This design was run with modified .lib files in place of the original ASAP7 PDK's. Gate delays, capacitances and power were changed (see the excerpt below), so these are not the results of the original ASAP7. The PDK's .lef, .gds and wire RC files are unchanged.

===== src/rtl/comparador_pkg.sv =====
// Shared types for the serial magnitude comparator.
//   state_e  : controller states (idle, digit-by-digit compare, one-cycle done)
//   result_e : encoding of the sticky partial result; ResEq means "no digit has differed yet"
package comparador_pkg;

    typedef enum logic [1:0] {
        StIdle    = 2'd0,
        StCompare = 2'd1,
        StDone    = 2'd2
    } state_e;

    typedef enum logic [1:0] {
        ResEq = 2'd0,
        ResGt = 2'd1,
        ResLt = 2'd2
    } result_e;

    // Fold a digit comparator's gt/lt pair into the result encoding.
    function automatic result_e digit_result(input logic gt, input logic lt);
        if (gt) begin
            return ResGt;
        end else if (lt) begin
            return ResLt;
        end
        return ResEq;
    endfunction

endpackage


===== src/rtl/comparador_serial_if.sv =====
// Request/result bundle of the serial comparator.
//   start, signed_mode, A, B : request side, driven by the master
//   busy, done, G, L, E      : status and registered result, driven by the comparator
interface comparador_serial_if #(
    parameter int unsigned W = 8
);
    logic         start;
    logic         signed_mode;
    logic [W-1:0] A;
    logic [W-1:0] B;
    logic         busy;
    logic         done;
    logic         G;
    logic         L;
    logic         E;

    modport master (
        output start, signed_mode, A, B,
        input  busy, done, G, L, E
    );

    modport slave (
        input  start, signed_mode, A, B,
        output busy, done, G, L, E
    );
endinterface


===== src/rtl/comparador_digito.sv =====
// Combinational unsigned magnitude comparator for one D-bit digit.
//   a_i, b_i : digit operands
//   gt_o     : a_i > b_i
//   lt_o     : a_i < b_i
//   eq_o     : a_i == b_i
module comparador_digito #(
    parameter int unsigned D = 1
) (
    input  logic [D-1:0] a_i,
    input  logic [D-1:0] b_i,
    output logic         gt_o,
    output logic         lt_o,
    output logic         eq_o
);
    assign gt_o = (a_i > b_i);
    assign lt_o = (a_i < b_i);
    assign eq_o = (a_i == b_i);
endmodule


===== src/rtl/comparador_serial.sv =====
// Serial MSB-first magnitude comparator, D bits per clock, unsigned or two's complement.
//   clk   : clock, rising edge
//   rst_n : asynchronous active-low reset
//   bus   : slave side of comparador_serial_if
//           start/signed_mode/A/B captured in idle; busy during compare;
//           done one-cycle pulse; G/L/E registered, held until the next done
module comparador_serial
    import comparador_pkg::*;
#(
    parameter int unsigned W          = 8,
    parameter int unsigned D          = 1,
    parameter bit          EARLY_EXIT = 1'b1
) (
    input  logic                clk,
    input  logic                rst_n,
    comparador_serial_if.slave  bus
);
    localparam int unsigned NumDig = W / D;
    localparam int unsigned CntW   = (NumDig > 1) ? $clog2(NumDig) : 1;
    // Flipping the sign bit of both operands turns two's complement into offset binary,
    // so the unsigned digit compare orders signed values correctly.
    localparam logic [W-1:0] MsbMask = {1'b1, {(W - 1){1'b0}}};

    state_e          state_q;
    logic [W-1:0]    sa_q;
    logic [W-1:0]    sb_q;
    logic [CntW-1:0] cnt_q;
    result_e         sticky_q;
    logic            busy_q;
    logic            done_q;
    logic            g_q;
    logic            l_q;
    logic            e_q;

    logic            dig_gt;
    logic            dig_lt;
    logic            dig_eq;
    result_e         merged_res;

    comparador_digito #(
        .D (D)
    ) u_digito (
        .a_i  (sa_q[W-1 -: D]),
        .b_i  (sb_q[W-1 -: D]),
        .gt_o (dig_gt),
        .lt_o (dig_lt),
        .eq_o (dig_eq)
    );

    // The first differing digit decides; later digits never override it.
    always_comb begin
        merged_res = sticky_q;
        if (sticky_q == ResEq) begin
            merged_res = digit_result(dig_gt, dig_lt);
        end
    end

    always_ff @(posedge clk or negedge rst_n) begin
        if (!rst_n) begin
            state_q  <= StIdle;
            sa_q     <= '0;
            sb_q     <= '0;
            cnt_q    <= '0;
            sticky_q <= ResEq;
            busy_q   <= 1'b0;
            done_q   <= 1'b0;
            g_q      <= 1'b0;
            l_q      <= 1'b0;
            e_q      <= 1'b0;
        end else begin
            case (state_q)
                StIdle: begin
                    if (bus.start) begin
                        sa_q     <= bus.signed_mode ? (bus.A ^ MsbMask) : bus.A;
                        sb_q     <= bus.signed_mode ? (bus.B ^ MsbMask) : bus.B;
                        cnt_q    <= CntW'(NumDig - 1);
                        sticky_q <= ResEq;
                        busy_q   <= 1'b1;
                        state_q  <= StCompare;
                    end
                end
                StCompare: begin
                    if (EARLY_EXIT && !dig_eq) begin
                        g_q     <= dig_gt;
                        l_q     <= dig_lt;
                        e_q     <= 1'b0;
                        busy_q  <= 1'b0;
                        done_q  <= 1'b1;
                        state_q <= StDone;
                    end else if (cnt_q == '0) begin
                        g_q     <= (merged_res == ResGt);
                        l_q     <= (merged_res == ResLt);
                        e_q     <= (merged_res == ResEq);
                        busy_q  <= 1'b0;
                        done_q  <= 1'b1;
                        state_q <= StDone;
                    end else begin
                        sticky_q <= merged_res;
                        sa_q     <= sa_q << D;
                        sb_q     <= sb_q << D;
                        cnt_q    <= cnt_q - CntW'(1);
                    end
                end
                StDone: begin
                    done_q  <= 1'b0;
                    state_q <= StIdle;
                end
                default: begin
                    state_q <= StIdle;
                end
            endcase
        end
    end

    assign bus.busy = busy_q;
    assign bus.done = done_q;
    assign bus.G    = g_q;
    assign bus.L    = l_q;
    assign bus.E    = e_q;

endmodule


===== src/flat_wrapper.sv =====
// flat-port wrapper written by rule: the top's interface ports become plain ports
module comparador_serial_flat import comparador_pkg::*;
#(
    parameter int unsigned W          = 8,
    parameter int unsigned D          = 1,
    parameter bit          EARLY_EXIT = 1'b1
)
  (clk, rst_n, bus_start, bus_signed_mode, bus_A, bus_B, bus_busy, bus_done, bus_G, bus_L, bus_E);
  comparador_serial_if #(.W(W)) bus_i ();
  input  logic clk;
  input  logic rst_n;
  input wire logic [$bits(bus_i.start)-1:0] bus_start;
  input wire logic [$bits(bus_i.signed_mode)-1:0] bus_signed_mode;
  input wire logic [$bits(bus_i.A)-1:0] bus_A;
  input wire logic [$bits(bus_i.B)-1:0] bus_B;
  output wire logic [$bits(bus_i.busy)-1:0] bus_busy;
  output wire logic [$bits(bus_i.done)-1:0] bus_done;
  output wire logic [$bits(bus_i.G)-1:0] bus_G;
  output wire logic [$bits(bus_i.L)-1:0] bus_L;
  output wire logic [$bits(bus_i.E)-1:0] bus_E;
  assign bus_i.start = bus_start;
  assign bus_i.signed_mode = bus_signed_mode;
  assign bus_i.A = bus_A;
  assign bus_i.B = bus_B;
  assign bus_busy = bus_i.busy;
  assign bus_done = bus_i.done;
  assign bus_G = bus_i.G;
  assign bus_L = bus_i.L;
  assign bus_E = bus_i.E;
  comparador_serial #(.W(W), .D(D), .EARLY_EXIT(EARLY_EXIT)) u_core (.clk(clk), .rst_n(rst_n), .bus(bus_i));
endmodule

===== config.mk =====
export PLATFORM = asap7
export DESIGN_NAME = comparador_serial_flat
export DESIGN_NICKNAME = d
export VERILOG_FILES = /design/src/rtl/comparador_pkg.sv /design/src/rtl/comparador_serial_if.sv /design/src/rtl/comparador_digito.sv /design/src/rtl/comparador_serial.sv /design/src/flat_wrapper.sv
export SDC_FILE = /design/constraint.sdc
export NUM_CORES = 1
export LEC_CHECK = 0
export ABC_AREA = 1
export BUFFER_PORTS_ARGS = -buffer_cell BUFx2_ASAP7_75t_R
export CAP_MARGIN = 20
export CELL_PAD_IN_SITES_DETAIL_PLACEMENT = 1
export CELL_PAD_IN_SITES_GLOBAL_PLACEMENT = 1
export CORE_ASPECT_RATIO = 1.25
export CORE_MARGIN = 1
export CORE_UTILIZATION = 35
export CORNER = WC
export DETAILED_ROUTE_END_ITERATION = 12
export PLACE_DENSITY_LB_ADDON = 0.1
export REMOVE_ABC_BUFFERS = 1
export SLEW_MARGIN = 20
export SYNTH_ARGS = -nofsm -noshare
export SYNTH_HDL_FRONTEND = slang
export SYNTH_HIERARCHICAL = 1
export SYNTH_MINIMUM_KEEP_SIZE = 0
export SYNTH_SLANG_ARGS = --single-unit
export WC_NLDM_LIB_FILES = /design/modified/asap7sc7p5t_AO_RVT_SS_nldm_211120.lib /design/modified/asap7sc7p5t_INVBUF_RVT_SS_nldm_220122.lib /design/modified/asap7sc7p5t_OA_RVT_SS_nldm_211120.lib /design/modified/asap7sc7p5t_SIMPLE_RVT_SS_nldm_211120.lib /design/modified/asap7sc7p5t_SEQ_RVT_SS_nldm_220123.lib

===== constraint.sdc =====
# times in ps, capacitances in fF
create_clock -name clk -period 310 [get_ports clk]
set_input_delay 62 -clock clk [delete_from_list [all_inputs] [get_ports clk]]
set_output_delay 62 -clock clk [all_outputs]
set_load 2 [all_outputs]

===== asap7_excerpts/config.mk =====
# Some lines of asap7/config.mk
# The design's config.mk overrides what is set with ?=.
export DONT_USE_CELLS          = *x1p*_ASAP7* *xp*_ASAP7*
export DONT_USE_CELLS          += SDF* ICG*
export IO_PLACER_H             ?= M4
export IO_PLACER_V             ?= M5
export MIN_ROUTING_LAYER       ?= M2
export MIN_CLK_ROUTING_LAYER   ?= M4
export MAX_ROUTING_LAYER       ?= M7

===== asap7_excerpts/tech.lef =====
# Some lines of asap7/lef/asap7_tech_1x_201209.lef
LAYER M2
  TYPE ROUTING ;
  DIRECTION HORIZONTAL ;
  WIDTH 0.018 ;
  PITCH 0.045 0.036 ;
END M2
LAYER M3
  TYPE ROUTING ;
  DIRECTION VERTICAL ;
  PITCH 0.036 ;
  WIDTH 0.018 ;
END M3
LAYER M4
  TYPE ROUTING ;
  DIRECTION HORIZONTAL ;
  PITCH 0.048 ;
  WIDTH 0.024 ;
END M4
LAYER M5
  TYPE ROUTING ;
  DIRECTION VERTICAL ;
  PITCH 0.048 ;
  WIDTH 0.024 ;
END M5
LAYER M6
  TYPE ROUTING ;
  DIRECTION HORIZONTAL ;
  PITCH 0.064 ;
  WIDTH 0.032 ;
END M6
LAYER M7
  TYPE ROUTING ;
  DIRECTION VERTICAL ;
  PITCH 0.064 ;
  WIDTH 0.032 ;
  TYPE ROUTING ;
  DIRECTION VERTICAL ;
END M7
# Some lines of asap7/lef/asap7sc7p5t_28_R_1x_220121a.lef
SITE asap7sc7p5t
  CLASS CORE ;
  SIZE 0.054 BY 0.270 ;
END asap7sc7p5t

===== asap7_excerpts/setRC.tcl =====
# Some lines of asap7/setRC.tcl
# Resistance in kohm and capacitance in fF, per um of wire. Final timing uses extracted values instead.
set_layer_rc -layer M2 -resistance 4.62311E-02 -capacitance 1.84542E-01
set_layer_rc -layer M3 -resistance 3.63251E-02 -capacitance 1.53955E-01
set_layer_rc -layer M4 -resistance 2.03083E-02 -capacitance 1.89434E-01
set_layer_rc -layer M5 -resistance 1.93005E-02 -capacitance 1.71593E-01
set_layer_rc -layer M6 -resistance 1.18619E-02 -capacitance 1.76146E-01
set_layer_rc -layer M7 -resistance 1.25311E-02 -capacitance 1.47030E-01
set_wire_rc -signal -resistance 3.23151E-02 -capacitance 1.73323E-01
set_wire_rc -clock -resistance 5.13971E-02 -capacitance 1.44549E-01

===== asap7_excerpts/modified/cells.lib =====
/* modified .lib: these are not the original PDK's values */
/* Excerpt of the modified library that the flow read. Cells: for some kinds of gate, the type with
   the most instances after synthesis. Some cells of the worst setup path after synthesis are
   included. Delay tables are given for some arcs of that path, cut to the rows and columns near its
   slews and loads. The other tables are samples, cut to their first index points. All files have
   the units and conditions of the first. Other cells, attributes and tables are omitted. */
/* /design/modified/asap7sc7p5t_AO_RVT_SS_nldm_211120.lib (modified) */
library (asap7sc7p5t_AO_RVT_SS_nldm_211120) {
  delay_model : table_lookup;
  capacitive_load_unit (1,ff);
  leakage_power_unit : "1pW";
  time_unit : "1ps";
  voltage_unit : "1V";
  nom_voltage : 0.63;
  lu_table_template (delay_template_7x7_x1) {
    variable_1 : input_net_transition;
    variable_2 : total_output_net_capacitance;
  }
  cell (AO21x1_ASAP7_75t_R) {
    area : 0.08748;
    leakage_power () {
      value : 4052.75;
    }
    pin (Y) {
      direction : output;
      function : "(A1 * A2) + (B)";
      timing () {
        related_pin : "A1";
        timing_sense : positive_unate;
        timing_type : combinational;
        cell_rise (delay_template_7x7_x1) {
          index_1 ("5, 10");
          index_2 ("0.72, 1.44");
          values ( \
            "16.6807, 20.2302", \
            "17.5343, 21.0859" \
          );
        }
      }
    }
    pin (A1) {
      direction : input;
      capacitance : 0.674003;
      rise_capacitance : 0.674003;
      fall_capacitance : 0.664249;
    }
    pin (A2) {
      direction : input;
      capacitance : 0.69201;
      rise_capacitance : 0.691698;
      fall_capacitance : 0.69201;
    }
    pin (B) {
      direction : input;
      capacitance : 0.693175;
      rise_capacitance : 0.688197;
      fall_capacitance : 0.693175;
    }
  }
}
/* /design/modified/asap7sc7p5t_INVBUF_RVT_SS_nldm_220122.lib (modified) */
library (asap7sc7p5t_INVBUF_RVT_SS_nldm_211120) {
  lu_table_template (delay_template_7x7_x1) {
    variable_1 : input_net_transition;
    variable_2 : total_output_net_capacitance;
  }
  cell (BUFx2_ASAP7_75t_R) {
    area : 0.0729;
    pin (Y) {
      direction : output;
      function : "A";
      timing () {
        related_pin : "A";
        timing_sense : positive_unate;
        timing_type : combinational;
        cell_rise (delay_template_7x7_x1) {
          index_1 ("20, 40, 80");
          index_2 ("5.76, 11.52, 23.04");
          values ( \
            "32.7331, 46.3769, 73.3876", \
            "37.7223, 51.3048, 78.3224", \
            "45.3635, 59.0418, 85.9706" \
          );
        }
      }
    }
    pin (A) {
      direction : input;
      capacitance : 0.55715;
      rise_capacitance : 0.55715;
      fall_capacitance : 0.557013;
    }
  }
  cell (BUFx3_ASAP7_75t_R) {
    area : 0.08748;
    leakage_power () {
      value : 8033.93;
    }
    pin (Y) {
      direction : output;
      function : "A";
    }
    pin (A) {
      direction : input;
      capacitance : 0.646478;
      rise_capacitance : 0.646422;
      fall_capacitance : 0.646478;
    }
  }
  cell (INVx1_ASAP7_75t_R) {
    area : 0.04374;
    leakage_power () {
      value : 1202.17;
    }
    pin (Y) {
      direction : output;
      function : "!A";
    }
    pin (A) {
      direction : input;
      capacitance : 0.64243;
      rise_capacitance : 0.64243;
      fall_capacitance : 0.641704;
    }
  }
  cell (INVx2_ASAP7_75t_R) {
    area : 0.05832;
    pin (Y) {
      direction : output;
      function : "!A";
      timing () {
        related_pin : "A";
        timing_sense : negative_unate;
        timing_type : combinational;
        cell_rise (delay_template_7x7_x1) {
          index_1 ("20, 40");
          index_2 ("2.88, 5.76, 11.52");
          values ( \
            "14.3476, 21.2148, 34.7984", \
            "19.2717, 26.7617, 40.3311" \
          );
        }
      }
    }
    pin (A) {
      direction : input;
      capacitance : 1.23139;
      rise_capacitance : 1.23139;
      fall_capacitance : 1.22949;
    }
  }
}
/* /design/modified/asap7sc7p5t_SIMPLE_RVT_SS_nldm_211120.lib (modified) */
library (asap7sc7p5t_SIMPLE_RVT_SS_nldm_211120) {
  lu_table_template (delay_template_7x7_x1) {
    variable_1 : input_net_transition;
    variable_2 : total_output_net_capacitance;
  }
  power_lut_template (power_template_7x7_x1) {
    variable_1 : input_transition_time;
    variable_2 : total_output_net_capacitance;
  }
  cell (AND2x2_ASAP7_75t_R) {
    area : 0.08748;
    leakage_power () {
      value : 4132.98;
    }
    pin (Y) {
      direction : output;
      function : "(A * B)";
      timing () {
        related_pin : "A";
        timing_sense : positive_unate;
        timing_type : combinational;
        cell_rise (delay_template_7x7_x1) {
          index_1 ("5, 10, 20");
          index_2 ("1.44, 2.88");
          values ( \
            "30.8814, 37.0735", \
            "32.4376, 38.6267", \
            "35.2965, 41.4662" \
          );
        }
      }
    }
    pin (A) {
      direction : input;
      capacitance : 0.657819;
      rise_capacitance : 0.657819;
      fall_capacitance : 0.642616;
    }
    pin (B) {
      direction : input;
      capacitance : 0.72087;
      rise_capacitance : 0.720135;
      fall_capacitance : 0.72087;
    }
  }
  cell (NAND2x1_ASAP7_75t_R) {
    area : 0.08748;
    leakage_power () {
      value : 1846.02;
    }
    pin (Y) {
      direction : output;
      function : "(!A) + (!B)";
      timing () {
        related_pin : "A";
        timing_sense : negative_unate;
        timing_type : combinational;
        cell_rise (delay_template_7x7_x1) {
          index_1 ("80, 160");
          index_2 ("1.44, 2.88");
          values ( \
            "27.2923, 34.9204", \
            "37.1389, 47.5113" \
          );
        }
      }
      internal_power () {
        related_pin : "B";
        rise_power (power_template_7x7_x1) {
          index_1 ("5, 10, 20");
          index_2 ("0.72, 1.44");
          values ( \
            "0.196639, 0.20279", \
            "0.188563, 0.196265", \
            "0.182292, 0.186446" \
          );
        }
      }
    }
    pin (A) {
      direction : input;
      capacitance : 1.12838;
      rise_capacitance : 1.12838;
      fall_capacitance : 1.08875;
    }
    pin (B) {
      direction : input;
      capacitance : 1.12782;
      rise_capacitance : 1.12771;
      fall_capacitance : 1.12782;
    }
  }
  cell (NOR2x1_ASAP7_75t_R) {
    area : 0.08748;
    leakage_power () {
      value : 3381.32;
    }
    pin (Y) {
      direction : output;
      function : "(!A * !B)";
      internal_power () {
        related_pin : "B";
        rise_power (power_template_7x7_x1) {
          index_1 ("5, 10");
          index_2 ("0.72, 1.44");
          values ( \
            "0.161157, 0.163502", \
            "0.156836, 0.159649" \
          );
        }
      }
    }
    pin (A) {
      direction : input;
      capacitance : 1.11884;
      rise_capacitance : 1.08658;
      fall_capacitance : 1.11884;
    }
    pin (B) {
      direction : input;
      capacitance : 1.13723;
      rise_capacitance : 1.13723;
      fall_capacitance : 1.13518;
    }
  }
  cell (NOR2x2_ASAP7_75t_R) {
    area : 0.1458;
    pin (Y) {
      direction : output;
      function : "(!A * !B)";
      timing () {
        related_pin : "B";
        timing_sense : negative_unate;
        timing_type : combinational;
        cell_fall (delay_template_7x7_x1) {
          index_1 ("20, 40");
          index_2 ("1.44, 2.88, 5.76, 11.52");
          values ( \
            "9.99098, 12.4316, 16.9959, 26.0749", \
            "13.289, 16.6339, 21.8235, 30.8383" \
          );
        }
      }
    }
    pin (A) {
      direction : input;
      capacitance : 2.15405;
      rise_capacitance : 2.09266;
      fall_capacitance : 2.15405;
    }
    pin (B) {
      direction : input;
      capacitance : 2.29339;
      rise_capacitance : 2.29339;
      fall_capacitance : 2.29039;
    }
  }
  cell (TIEHIx1_ASAP7_75t_R) {
    area : 0.04374;
    leakage_power () {
      value : 3.11472;
    }
    pin (H) {
      direction : output;
      function : "1";
    }
  }
  cell (XNOR2x2_ASAP7_75t_R) {
    area : 0.16038;
    leakage_power () {
      value : 6297.52;
    }
    pin (Y) {
      direction : output;
      function : "(A * B) + (!A * !B)";
      timing () {
        related_pin : "A";
        timing_sense : positive_unate;
        timing_type : combinational;
        when : "B";
        cell_rise (delay_template_7x7_x1) {
          index_1 ("5, 10, 20");
          index_2 ("1.44, 2.88, 5.76");
          values ( \
            "29.3256, 34.7376, 44.0887", \
            "30.5426, 35.9566, 45.3085", \
            "32.9413, 38.3453, 47.7002" \
          );
        }
      }
    }
    pin (A) {
      direction : input;
      capacitance : 0.929257;
      rise_capacitance : 0.928418;
      fall_capacitance : 0.929257;
    }
    pin (B) {
      direction : input;
      capacitance : 0.884555;
      rise_capacitance : 0.884555;
      fall_capacitance : 0.796857;
    }
  }
}
/* /design/modified/asap7sc7p5t_SEQ_RVT_SS_nldm_220123.lib (modified) */
library (asap7sc7p5t_SEQ_RVT_SS_nldm_220123) {
  lu_table_template (delay_template_7x7) {
    variable_1 : input_net_transition;
    variable_2 : total_output_net_capacitance;
  }
  power_lut_template (passive_power_template_7x1) {
    variable_1 : input_transition_time;
  }
  cell (DFFASRHQNx1_ASAP7_75t_R) {
    area : 0.37908;
    leakage_power () {
      value : 5365.88;
    }
    pin (QN) {
      direction : output;
      function : "IQN";
      timing () {
        related_pin : "CLK";
        timing_sense : non_unate;
        timing_type : rising_edge;
        cell_fall (delay_template_7x7) {
          index_1 ("5, 10");
          index_2 ("2.88, 5.76");
          values ( \
            "112.206, 134.4", \
            "114.21, 136.389" \
          );
        }
      }
    }
    pin (CLK) {
      direction : input;
      capacitance : 0.633614;
      rise_capacitance : 0.633614;
      fall_capacitance : 0.632758;
      internal_power () {
        when : "(!D * !RESETN * !SETN * !QN)";
        rise_power (passive_power_template_7x1) {
          index_1 ("5, 10");
          values ( \
            "0.2059, 0.204375" \
          );
        }
      }
    }
    pin (D) {
      direction : input;
      capacitance : 0.770604;
      rise_capacitance : 0.770604;
      fall_capacitance : 0.761672;
    }
    pin (RESETN) {
      direction : input;
      capacitance : 1.02788;
      rise_capacitance : 1.02788;
      fall_capacitance : 1.02356;
    }
    pin (SETN) {
      direction : input;
      capacitance : 1.49856;
      rise_capacitance : 1.49856;
      fall_capacitance : 1.49781;
    }
    ff (IQN,IQNN) {
      clear : "!SETN";
      clocked_on : "CLK";
      next_state : "!D";
      preset : "!RESETN";
    }
  }
}

# results with the modified .lib
Cells and area after synthesis, for the excerpt's cell types
{ "synth_cell_usage": {"columns": ["lib_cell", "count", "total_area_um2"], "rows": [
  ["NAND2x1", 43, 3.762],
  ["INVx1", 31, 1.356],
  ["DFFASRHQNx1", 28, 10.614],
  ["NOR2x1", 23, 2.012],
  ["AO21x1", 16, 1.400],
  ["BUFx3", 4, 0.350],
  ["INVx2", 3, 0.175],
  ["NOR2x2", 2, 0.292],
  ["XNOR2x2", 1, 0.160],
  ["AND2x2", 1, 0.087],
  ["BUFx2", 1, 0.073],
  ["TIEHIx1", 1, 0.044],
  ["other types (8)", 57, 8.719],
  ["total", 211, 29.043]
]} }

Slew, load and delay along the worst setup path after synthesis
OpenSTA, ideal clock, no wires.
{ "synth_path_start": {"kind": "reg-to-reg", "launch_clk_at_ps": 0.0} }
{ "synth_path_arcs": {"columns": ["lib_cell", "arc", "edge_in_out", "in_slew_ps", "fanout", "output_load_fF", "cell_delay_ps"], "rows": [
  ["DFFASRHQNx1", "CLK to QN", "rise to fall", 0.0, 4, 4.97, 126.3],
  ["NAND2x1", "A to Y", "fall to rise", 86.0, 1, 2.29, 32.7],
  ["NOR2x2", "B to Y", "rise to fall", 37.1, 4, 4.88, 19.6],
  ["INVx2", "A to Y", "fall to rise", 21.5, 4, 4.75, 19.2],
  ["BUFx2", "A to Y", "rise to rise", 27.9, 10, 13.66, 53.3],
  ["NAND3x1", "C to Y", "rise to fall", 74.2, 1, 2.11, 19.5],
  ["NAND2x2", "A to Y", "fall to rise", 22.4, 1, 0.77, 11.6]
]} }
{ "synth_path_end": {"arrival_time_ps": 282.2, "required_ps": 273.8, "setup_slack_ps": -8.4} }

# results with the modified .lib
==> reports/results.ini <==
[cts]
cts-root-buf=BUFx2
clkLatencyLatePin_ps=64
clkTransAtPathRegs_ps=69
htreeDepth=1
cts_tree=built
cts_buffer_depth=2
cts_buffers=3
clock-sinks=28

[synth]
syn-cell-area_um2=29.0
yosys.area.top_type_share_pct=36.5
synth.largest_area_cell=DFFASRHQNx1
ys_ff_latch=28
synth.avg_cell_area_um2=0.138
yosysSeqAreaShare_pct=36.5
ys.flop_type=DFFASRHQNx1
synth_most_common_cell=NAND2x1
async_flop_share_pct=100
yosys-top-cells-area=DFFASRHQNx1, NAND2x1, NAND2x2, NAND3x1, NOR2x1
ys_top_cells_by_count=NAND2x1, INVx1, DFFASRHQNx1, NOR2x1, NAND2x2
ys_types=20
syn_inst=211
yosys_warnings=34

[sta]
clock_skew_ps=7.22
rsz0062_at_grt=yes
hold_viol_final=0
timing.hold.ws_ps=10.6
setup_violations=0
worst_pin_slew_ps=200
fmax_mhz=3340
fin_crit_ps=299
relSlewSlack_pct=37.4
finalCritPeriodShare_pct=96.5
drv_slew=0

[final_layout]
postLayoutCoreUtil_pct=45.4
num-nets-final=315
antenna_cells=0
area_delta_synth_final_pct=26.4
drive_gt1_share_pct=33.4
fillerInstances=548
fin_cells=367

[routing]
remaining_drc_errors=0
via_count=1855
ant_nets=0
routed_wl_um=502
routedWlPerCell_um=1.37
avgViaCountPerCell=5.05
drt_iter0_drc=31
drt-pass1-iter-count=4

[global_route]
grt_first_pass_wirelength_um=870
grt_max_degree=29
grt_pass1_vias=1944
track_usage_pct=5.58
overflow=0

[place]
gp_congestion=0.498
portBuffers=24
dp.cells=351
hpwlAfterDp_um=374

[setup_path]
start_kind=register
crit_arrival_ps=339
cp-end-kind=register
worst-setup-path-type=register to register
r2r_slack_ps=11
required_ps=349
crit_fanout=5

[die]
rows=37
core_um2=80.9
ios=25
die_y_um=12.2
fp.dieW_um=10.1
start_util_pct=35.9
die-area_um2=124

[job]
drv_cap=0

[power_and_ir_drop]
powerDensity_nw_per_um2=18200
p_leak_uw=0.650
peakVddDrop_uv=3420

[min_path]
hold_class=input pin to asynchronous set/reset pin

[status]
outcome=complete, no violations

-- critical path: stages, from the launching register on --
cell	delay, ps
DFFASRHQNx1	116
INVx2	24
INVx3	13
NAND2x2	11
NAND2x2	12
BUFx3	23
NAND2x1	14
NAND2x1	16
INVx2	22
NAND2x1	12
NAND2x1	10
-- state kept, by name (all words and copies together), names as in the netlist --
signal and cells:
u_core/sb_q 8, u_core/bus.E 1, u_core/bus.L 1, u_core/sa_q 8, u_core/state_q 2, u_core/bus.G 1, u_core/bus.done 1, u_core/sticky_q 2
u_core/bus.busy 1, u_core/cnt_q 3
-- repair_timing --
action / in CTS / in global routing
setup buffers: 4 / 7
hold buffers: 2 / 0
hold endpoints to repair: 2 / 0
pin swaps: 1 / 3
endpoints found under the setup margin: 16 / 13
gates resized for setup: 2 / 7
-- layout by cell type (no fill, tap or decap), drive strengths merged --
| cell | n |
|---|---|
| XNOR2 | 1 |
| AO211 | 1 |
| AOI21 | 8 |
| NOR2 | 25 |
| AO21 | 16 |
| TIEHI | 28 |
| BUF | 62 |
| DFFASRHQN | 28 |
| INV | 36 |
| NAND3 | 22 |
| NAND2 | 65 |
| AND2 | 1 |
-- stage by stage --
stage | power [uW] | setup WS (ps) | instance area [um2] | setup TNS, ps
2_1_floorplan | 536 | -73.9 | 29.4 | -1370
3_3_place_gp | 618 | 3.71 | 35.3 | 0
3_5_place_dp | 621 | 0.0302 | 35.3 | 0
4_1_cts | 666 | 0.523 | 36.0 | 0
5_1_grt | 702 | -0.183 | 36.7 | -0.274
6_report | 669 | 10.7 | 36.7 | 0
-- worst paths after layout --
path,startpoint,endpoint,depth (start not counted)
worst min-delay path,rst_n,u_core/bus.E,1
worst max register to register,u_core/sb_q[7],u_core/bus.E,10
min in group clk,bus_B[2],u_core/sb_q[2],4
worst max-delay path,u_core/sb_q[7],u_core/bus.E,10
max in group asynchronous,rst_n,u_core/sb_q[3],1
worst min register to register,u_core/bus.busy,u_core/bus.busy,1
-- cell type report --
type	instances	area, um2	share of cell area [%]
Sequential cell	28	10.6	28.9
Tap cell	74	2.16	5.88
Inverter	36	1.71	4.65
Timing Repair Buffer	59	4.91	13.4
Multi-Input combinational cell	139	15.9	43.2
Clock buffer	3	0.219	0.596
Tie cell	28	1.22	3.34
-- cell families (layout without fill, tap and decap cells) --
logic type      count (synthesis)  count (layout)  synth area share, %
simple gates                  113             113                 45.3
other cells                     1              28                0.151
buf+inv                        43              98                 8.63
compound gates                 25              25                 8.84
xor+xnor                        1               1                0.552
flops                          28              28                 36.5
-- per-layer routing --
layer	GRT usage [%]	vias to the layer above	wire, um
M7	0	-	0
M6	0	0	0
M5	2.50	0	24
M4	1.34	20	25
M3	11.7	48	267
M2	11.6	1016	185
M1	-	771	-
-- where the power goes --
group          switching (uW)  leakage, uW  internal (uW)
registers                23.3       0.0864            131
clock network            32.6      0.00803           6.07
logic                     302        0.555            173
total                     358        0.650            310
No activity file was read; power rests on OpenSTA's default activity.
